**config.mk**
```make
export PLATFORM = ihp-sg13g2
export DESIGN_NAME = acp_sync_fifo
export DESIGN_NICKNAME = d
export VERILOG_FILES = /design/src/rtl/acp_fifo_pkg.sv /design/src/rtl/acp_fifo_ram.sv /design/src/rtl/acp_sync_fifo.sv
export SDC_FILE = /design/constraint.sdc
export NUM_CORES = 2
export LEC_CHECK = 0
export BUFFER_PORTS_ARGS = -buffer_cell sg13g2_buf_2
export CAP_MARGIN = 15
export CORE_MARGIN = 20
export CORE_UTILIZATION = 30
export CTS_CLUSTER_DIAMETER = 200
export DETAILED_ROUTE_END_ITERATION = 16
export GPL_ROUTABILITY_DRIVEN = 0
export GPL_TIMING_DRIVEN = 0
export SYNTH_ARGS = -nofsm -noshare
export SYNTH_HDL_FRONTEND = slang
export SYNTH_SLANG_ARGS = --single-unit
```
**constraint.sdc**
```tcl
create_clock -name sys_clk -period 3.86 [get_ports sys_clk]
set_clock_uncertainty 0.05 [all_clocks]
set_input_delay 0.386 -clock sys_clk [delete_from_list [all_inputs] [get_ports sys_clk]]
set_output_delay 0.386 -clock sys_clk [all_outputs]
set_load 0.01 [all_outputs]
```
**src/rtl/acp_fifo_pkg.sv**
```systemverilog
// Shared constants, status bundle and parameter checking for the ACP single-clock FIFO.
package acp_fifo_pkg;

  localparam int ACP_DATA_W  = 256;
  localparam int ACP_FIFO_AW = 4;

  typedef struct packed {
    logic full;
    logic afull;
    logic empty;
    logic aempty;
  } acp_fifo_stat_t;

  // Thresholds must lie inside the occupancy range of a 2**aw deep FIFO.
  function automatic bit acp_th_ok(input int aw, input int afull_th, input int aempty_th);
    int depth;
    if (aw < 1 || aw > 30) return 1'b0;
    depth = 1 << aw;
    return (afull_th >= 1) && (afull_th <= depth) &&
           (aempty_th >= 0) && (aempty_th <= depth - 1);
  endfunction

endpackage

```
**src/rtl/acp_fifo_ram.sv**
```systemverilog
// DEPTH x DW storage: one synchronous write port, asynchronous read port.
module acp_fifo_ram
  import acp_fifo_pkg::*;
#(
  parameter int DW = ACP_DATA_W,
  parameter int AW = ACP_FIFO_AW
) (
  input  logic          sys_clk,
  input  logic          we,
  input  logic [AW-1:0] waddr,
  input  logic [DW-1:0] wdata,
  input  logic [AW-1:0] raddr,
  output logic [DW-1:0] rdata
);

  logic [DW-1:0] mem [1<<AW];

  // Contents are deliberately left unreset.
  always_ff @(posedge sys_clk) begin
    if (we) mem[waddr] <= wdata;
  end

  assign rdata = mem[raddr];

endmodule

```
**src/rtl/acp_sync_fifo.sv**
```systemverilog
// Parametrised single-clock FIFO: show-ahead or registered read, occupancy
// thresholds, sticky overflow/underflow and a peak-occupancy watermark.
module acp_sync_fifo
  import acp_fifo_pkg::*;
#(
  parameter int DW        = ACP_DATA_W,
  parameter int AW        = ACP_FIFO_AW,
  parameter int SHOWAHEAD = 1,
  parameter int AFULL_TH  = 12,
  parameter int AEMPTY_TH = 2
) (
  input  logic          sys_clk,
  input  logic          sys_rst_n,
  input  logic [DW-1:0] fifo_wdata,
  input  logic          fifo_wren,
  output logic          fifo_full,
  output logic          fifo_afull,
  input  logic          fifo_rden,
  output logic [DW-1:0] fifo_rdata,
  output logic          fifo_empty,
  output logic          fifo_aempty,
  output logic [AW:0]   fifo_usedw,
  output logic [AW:0]   fifo_maxw,
  output logic          fifo_ovf,
  output logic          fifo_udf,
  input  logic          err_clr
);

  if (!acp_th_ok(AW, AFULL_TH, AEMPTY_TH)) begin : g_bad_param
    $error("acp_sync_fifo: illegal AW/AFULL_TH/AEMPTY_TH");
  end

  localparam int          DEPTH    = 1 << AW;
  localparam logic [AW:0] DEPTH_V  = (AW+1)'(DEPTH);
  localparam logic [AW:0] AFULL_V  = (AW+1)'(AFULL_TH);
  localparam logic [AW:0] AEMPTY_V = (AW+1)'(AEMPTY_TH);

  logic [AW:0]    wr_ptr, rd_ptr, usedw, usedw_nxt, maxw_q;
  logic           ovf_q, udf_q, wr_acc, rd_acc;
  logic [DW-1:0]  ram_rdata;
  acp_fifo_stat_t stat;

  // Extra pointer bit distinguishes full from empty; difference is occupancy.
  assign usedw = wr_ptr - rd_ptr;

  always_comb begin
    stat        = '0;
    stat.full   = (usedw == DEPTH_V);
    stat.afull  = (usedw >= AFULL_V);
    stat.empty  = (usedw == '0);
    stat.aempty = (usedw <= AEMPTY_V);
  end

  assign wr_acc = fifo_wren & ~stat.full;
  assign rd_acc = fifo_rden & ~stat.empty;

  always_comb begin
    usedw_nxt = usedw;
    if (wr_acc && !rd_acc)      usedw_nxt = usedw + 1'b1;
    else if (!wr_acc && rd_acc) usedw_nxt = usedw - 1'b1;
  end

  always_ff @(posedge sys_clk or negedge sys_rst_n) begin
    if (!sys_rst_n) begin
      wr_ptr <= '0;
      rd_ptr <= '0;
      maxw_q <= '0;
      ovf_q  <= 1'b0;
      udf_q  <= 1'b0;
    end else begin
      if (wr_acc) wr_ptr <= wr_ptr + 1'b1;
      if (rd_acc) rd_ptr <= rd_ptr + 1'b1;
      // A fresh error in the clearing cycle keeps its flag set.
      if (fifo_wren && stat.full) ovf_q <= 1'b1;
      else if (err_clr)           ovf_q <= 1'b0;
      if (fifo_rden && stat.empty) udf_q <= 1'b1;
      else if (err_clr)            udf_q <= 1'b0;
      if (err_clr)                 maxw_q <= usedw;
      else if (usedw_nxt > maxw_q) maxw_q <= usedw_nxt;
    end
  end

  acp_fifo_ram #(.DW(DW), .AW(AW)) u_ram (
    .sys_clk (sys_clk),
    .we      (wr_acc),
    .waddr   (wr_ptr[AW-1:0]),
    .wdata   (fifo_wdata),
    .raddr   (rd_ptr[AW-1:0]),
    .rdata   (ram_rdata)
  );

  if (SHOWAHEAD != 0) begin : g_showahead
    assign fifo_rdata = ram_rdata;
  end else begin : g_regread
    logic [DW-1:0] rdata_q;
    always_ff @(posedge sys_clk or negedge sys_rst_n) begin
      if (!sys_rst_n)  rdata_q <= '0;
      else if (rd_acc) rdata_q <= ram_rdata;
    end
    assign fifo_rdata = rdata_q;
  end

  assign fifo_full   = stat.full;
  assign fifo_afull  = stat.afull;
  assign fifo_empty  = stat.empty;
  assign fifo_aempty = stat.aempty;
  assign fifo_usedw  = usedw;
  assign fifo_maxw   = maxw_q;
  assign fifo_ovf    = ovf_q;
  assign fifo_udf    = udf_q;

endmodule

```
==> reports/qor.txt <==
===========================================================================================
Mean area per synthesized cell                                                   31.1 sq um
Clock root cell                                                                      buf_16
Via-to-Cell Ratio                                                                      6.18
Final Critical Period                                                               3500 ps
Deepest clock path buffer count                                                           5
Worst-case setup margin in the final layout                                          361 ps
Cell family with the largest share of critical-path delay                      buffers and inverters
GRT Total Usage                                                                       8.64%
Run status                                                                     finished, violations left
Number of post-CTS setup repair buffers                                                   0
Worst Max-Slew Pin Slew                                                              608 ps
Launching instance or port of the critical path                                   wr_ptr[0]
Yosys synthesis warning count                                                             1
Sink Count                                                                             4113
Width of the die                                                                    1.11 mm
Routed via count                                                                       108k
Post-synthesis cell area                                                        0.343 sq mm
Area added between synthesis and finish                                               22.7%
Compound-cell area share of the yosys netlist                                        0.181%
Fraction of synthesized cell area in xor and xnor cells                             0.0931%
Final core utilization                                                                36.9%
Portion of the post-synthesis area used by sequential elements                        58.8%
Max FO, Critical Path                                                                     8
Leak Pwr                                                                           48300 nW
Core Footprint                                                                   1.14 sq mm
DR DRC count                                                                              0
Number of design-rule violations left by the first detailed-router iteration           4876
Cell chain of the critical path                                                buf_16 -> nor2b_2 -> buf_16 -> buf_1 -> o21ai_1 -> buf_8 -> a221oi_1 -> buf_4 -> a21oi_2 -> buf_8 -> a21oi_2 -> buf_8 -> nor2b_2 -> nand2_1 -> nor2_1 -> buf_2 -> buf_8 -> buf_1 -> buf_8 -> buf_1 -> mux2_1
Detailed-route wire length per cell                                                 48.9 um
HPWL after detailed placement                                                        631 mm
WL Metal4                                                                           12.5 mm
Number of hold violations in the final report                                             0
Final setup violating endpoints                                                           0
Min-Delay Startpoint                                                           u_ram.mem[6][206]
Max Clk Rate                                                                        286 MHz
Cell variety after synth                                                                 43
Slew margin rel.                                                                      75.8%
Violations in the final reports                                                max-fanout violations
Fraction of synthesized area in multiplexers                                          35.9%
Count of mapped cells out of synthesis                                                11.0k
Unrepaired setup endpoints after global routing                                        true
Cell type with the highest occurrence count on the critical path                      buf_8
CTS clk-pin slew, worst paths                                                         30 ps
Routed length on Metal2                                                              435 mm
Minimum setup slack after placement                                                 -495 ps
Crit. End Element                                                                  register
Metal3 layer wire length in the routed design                                        403 mm
Multi-input gate area in the final layout                                       0.125 sq mm
Number of cells in the design after placement                                         16.3k
Cell area reported after detailed placement                                     0.382 sq mm
Required time worst endpoint                                                        4260 ps
Taps Inserted                                                                             0
Number of nets in the layout                                                          17.6k
Floorplan die area                                                               1.23 sq mm
Fraction of layout instances using a drive strength above 1                           10.3%
CP Launch Type                                                                     register
Wire length of the first global-routing pass                                        1160 mm
Arrival time of the worst setup path                                                3900 ps
TritonCTS buffer count                                                                  713
Std cell rows                                                                           282
Final routed wirelength across all metal layers                                      851 mm
Final Instance Area                                                             0.421 sq mm
Highest ir drop seen on vdd                                                       0.00746 V
Share of synthesized cell area in and, or, nand and nor gates                        0.306%
Number of max-fanout violations in the final report                                       5
Effective utilization at floorplan                                                    30.1%
Register area                                                                   0.201 sq mm
Depth of the CTS H-tree                                                                   7
Min-Delay Path Class                                                           register to register
Final worst path period share                                                         90.6%
Number of buffer and inverter stages on the critical path                                12
Clock latency on the worst-skew pair                                                 600 ps
Final cell count without fillers                                                      17.4k
I/O pins                                                                                533
Largest family of logic cells by synthesized area                              multiplexers
Maximum number of pins on one net before global-route repair                             17
Number of global-route vias before repair                                              118k
Beginning of the worst register-to-register path                                  wr_ptr[0]
Slowest stage cell on the critical path                                               buf_1
Floorplan die height                                                                1.11 mm
Largest stage delay, worst path                                                      460 ps
Fin Hold WS                                                                          264 ps
Number of max-slew violations in the final report                                         0
Length of the first detailed-routing pass in iterations                                   5
Number of synthesized register bits                                                    4113
Post-detailed-route count of antenna-violating nets                                       0
# fillers                                                                             66.7k
Aggregate global routing overflow                                                         0
Power density over the cells                                                    454 mW/mm^2
TritonCTS clock tree                                                                   done
Count of buffers from port buffering                                                    274
Type of the setup path with the least slack                                    register to register
Number of antenna violations at the first check in global routing                        97
Number of maximum-capacitance violations                                                  0
===========================================================================================
-- timing repair --
| item | 4_1_cts | 5_1_grt |
|---|---|---|
| setup endpoints to repair | 256 | 352 |
| hold buffers | 260 | 57 |
| pin swaps | 0 | 0 |
| resized for setup | 218 | 121 |
| hold endpoints to repair | 2827 | 265 |
| cloned | 0 | 0 |
-- Yosys cell counts (all sizes together) --
library cell	instances	share of area, %
o21ai	17	0.045
and2	9	0.024
a221oi	10	0.042
tiehi	1	0.0021
nand3b	1	0.0037
or3	1	0.0037
nor2	30	0.070
xnor2	16	0.068
or2	1	0.0026
a21oi	13	0.046
a21o	8	0.030
nand2b	5	0.015
nand4	8	0.025
nor4	3	0.016
buf	1333	4.7
or4	1	0.0042
and4	1	0.0042
a22oi	6	0.019
inv	14	0.026
mux2	4101	22
dfrbpq	4113	59
nor2b	4	0.013
nand2	21	0.046
mux4	1280	14
xor2	6	0.025
and3	3	0.011
nand3	12	0.032
nor3	13	0.037
-- worst register-to-register path, delay by kind of cell (launching register included) --
family,cells,stage delay [ps]
AO/OA/AOI/OAI,4,340
multiplexers,1,250
flip-flops,1,210
buffers and inverters,12,2190
AND/OR/NAND/NOR,4,320
-- logic make-up after synthesis --
kind of cell	count (synthesis)
and+or+nand+nor	113
muxes	5381
buffers and inverters	1347
DFF	4113
other	1
xor gates and xnor gates	22
AOI/OAI and AO/OA	54
-- cells in the final DEF, fill, tap and decap left out, types with 2 or more instances in the layout --
master / synthesis / final
dfrbpq_1: 4113 / 4113
mux2_1: 4099 / 4099
tiehi: 1 / 4096
buf_1: 820 / 1509
mux4_1: 1280 / 1280
buf_16: 3 / 722
buf_2: 36 / 488
dlygate4sd3_1: 0 / 317
buf_8: 307 / 316
buf_4: 167 / 235
antennanp: 0 / 24
nor2_1: 24 / 24
nand2_1: 20 / 20
o21ai_1: 17 / 17
xnor2_1: 16 / 16
nor3_1: 12 / 12
nand3_1: 12 / 12
inv_1: 10 / 11
a221oi_1: 10 / 10
and2_1: 9 / 9
a21o_1: 8 / 8
nand4_1: 8 / 8
a21oi_2: 7 / 7
nor2_2: 6 / 6
xor2_1: 6 / 6
a21oi_1: 6 / 6
a22oi_1: 6 / 6
inv_2: 2 / 4
nand2b_1: 4 / 4
inv_4: 2 / 2
nor2b_2: 2 / 2
nor2b_1: 2 / 2
mux2_2: 2 / 2
nor4_2: 2 / 2
and3_1: 2 / 2
-- layer usage --
metal	vias up	share of wire, %	track usage (%)
Metal1	54500	-	-
Metal2	51600	51	19.7
Metal4	96	1.5	0.139
Metal3	1268	47	15.1
Metal5	-	0.097	0.00539
-- per-stage QoR --
step	total power, mW	TNS, ps
floorplan	130	0
global placement	149	-1040
detailed placement	151	-21030
CTS	192	-4.72
global route	198	-2.09
finish	191	0
-- flip-flops by register name, summed over array words and instances (netlist names) --
| register | flops |
|---|---|
| fifo_maxw | 5 |
| fifo_ovf | 1 |
| fifo_udf | 1 |
| rd_ptr | 5 |
| u_ram.mem | 4096 |
| wr_ptr | 5 |
-- layout make-up --
cell class / instances / share of cell area, %
diodes: 24 / 0.0310
plain buffers: 1332 / 3.89
clock buffers: 719 / 7.75
clock inverters: 3 / 0.00431
inverters: 14 / 0.0220
multi-input cells: 5570 / 29.7
flip-flops and latches: 4113 / 47.9
tie cells: 4096 / 7.06
repair buffers: 1536 / 3.61
-- power by group --
part           total, mW  switching (mW)  internal (mW)
logic               57.2            24.5           32.7
registers           92.9            6.90           85.9
clock network       41.0            13.9           27.1
total                191            45.3            146
-- worst paths after layout --
| check | slack, ps | depth (start not counted) | to |
|---|---|---|---|
| max reg2reg | 360 | 21 | u_ram.mem[9][231] |
| min reg2reg | 260 | 1 | u_ram.mem[6][206] |
| max | 360 | 21 | u_ram.mem[9][231] |
| min | 260 | 1 | u_ram.mem[6][206] |
| min in group asynchronous | 820 | 3 | fifo_ovf |
| max in group asynchronous | 2340 | 5 | rd_ptr[1] |
Power figures use the tool's default switching activity.
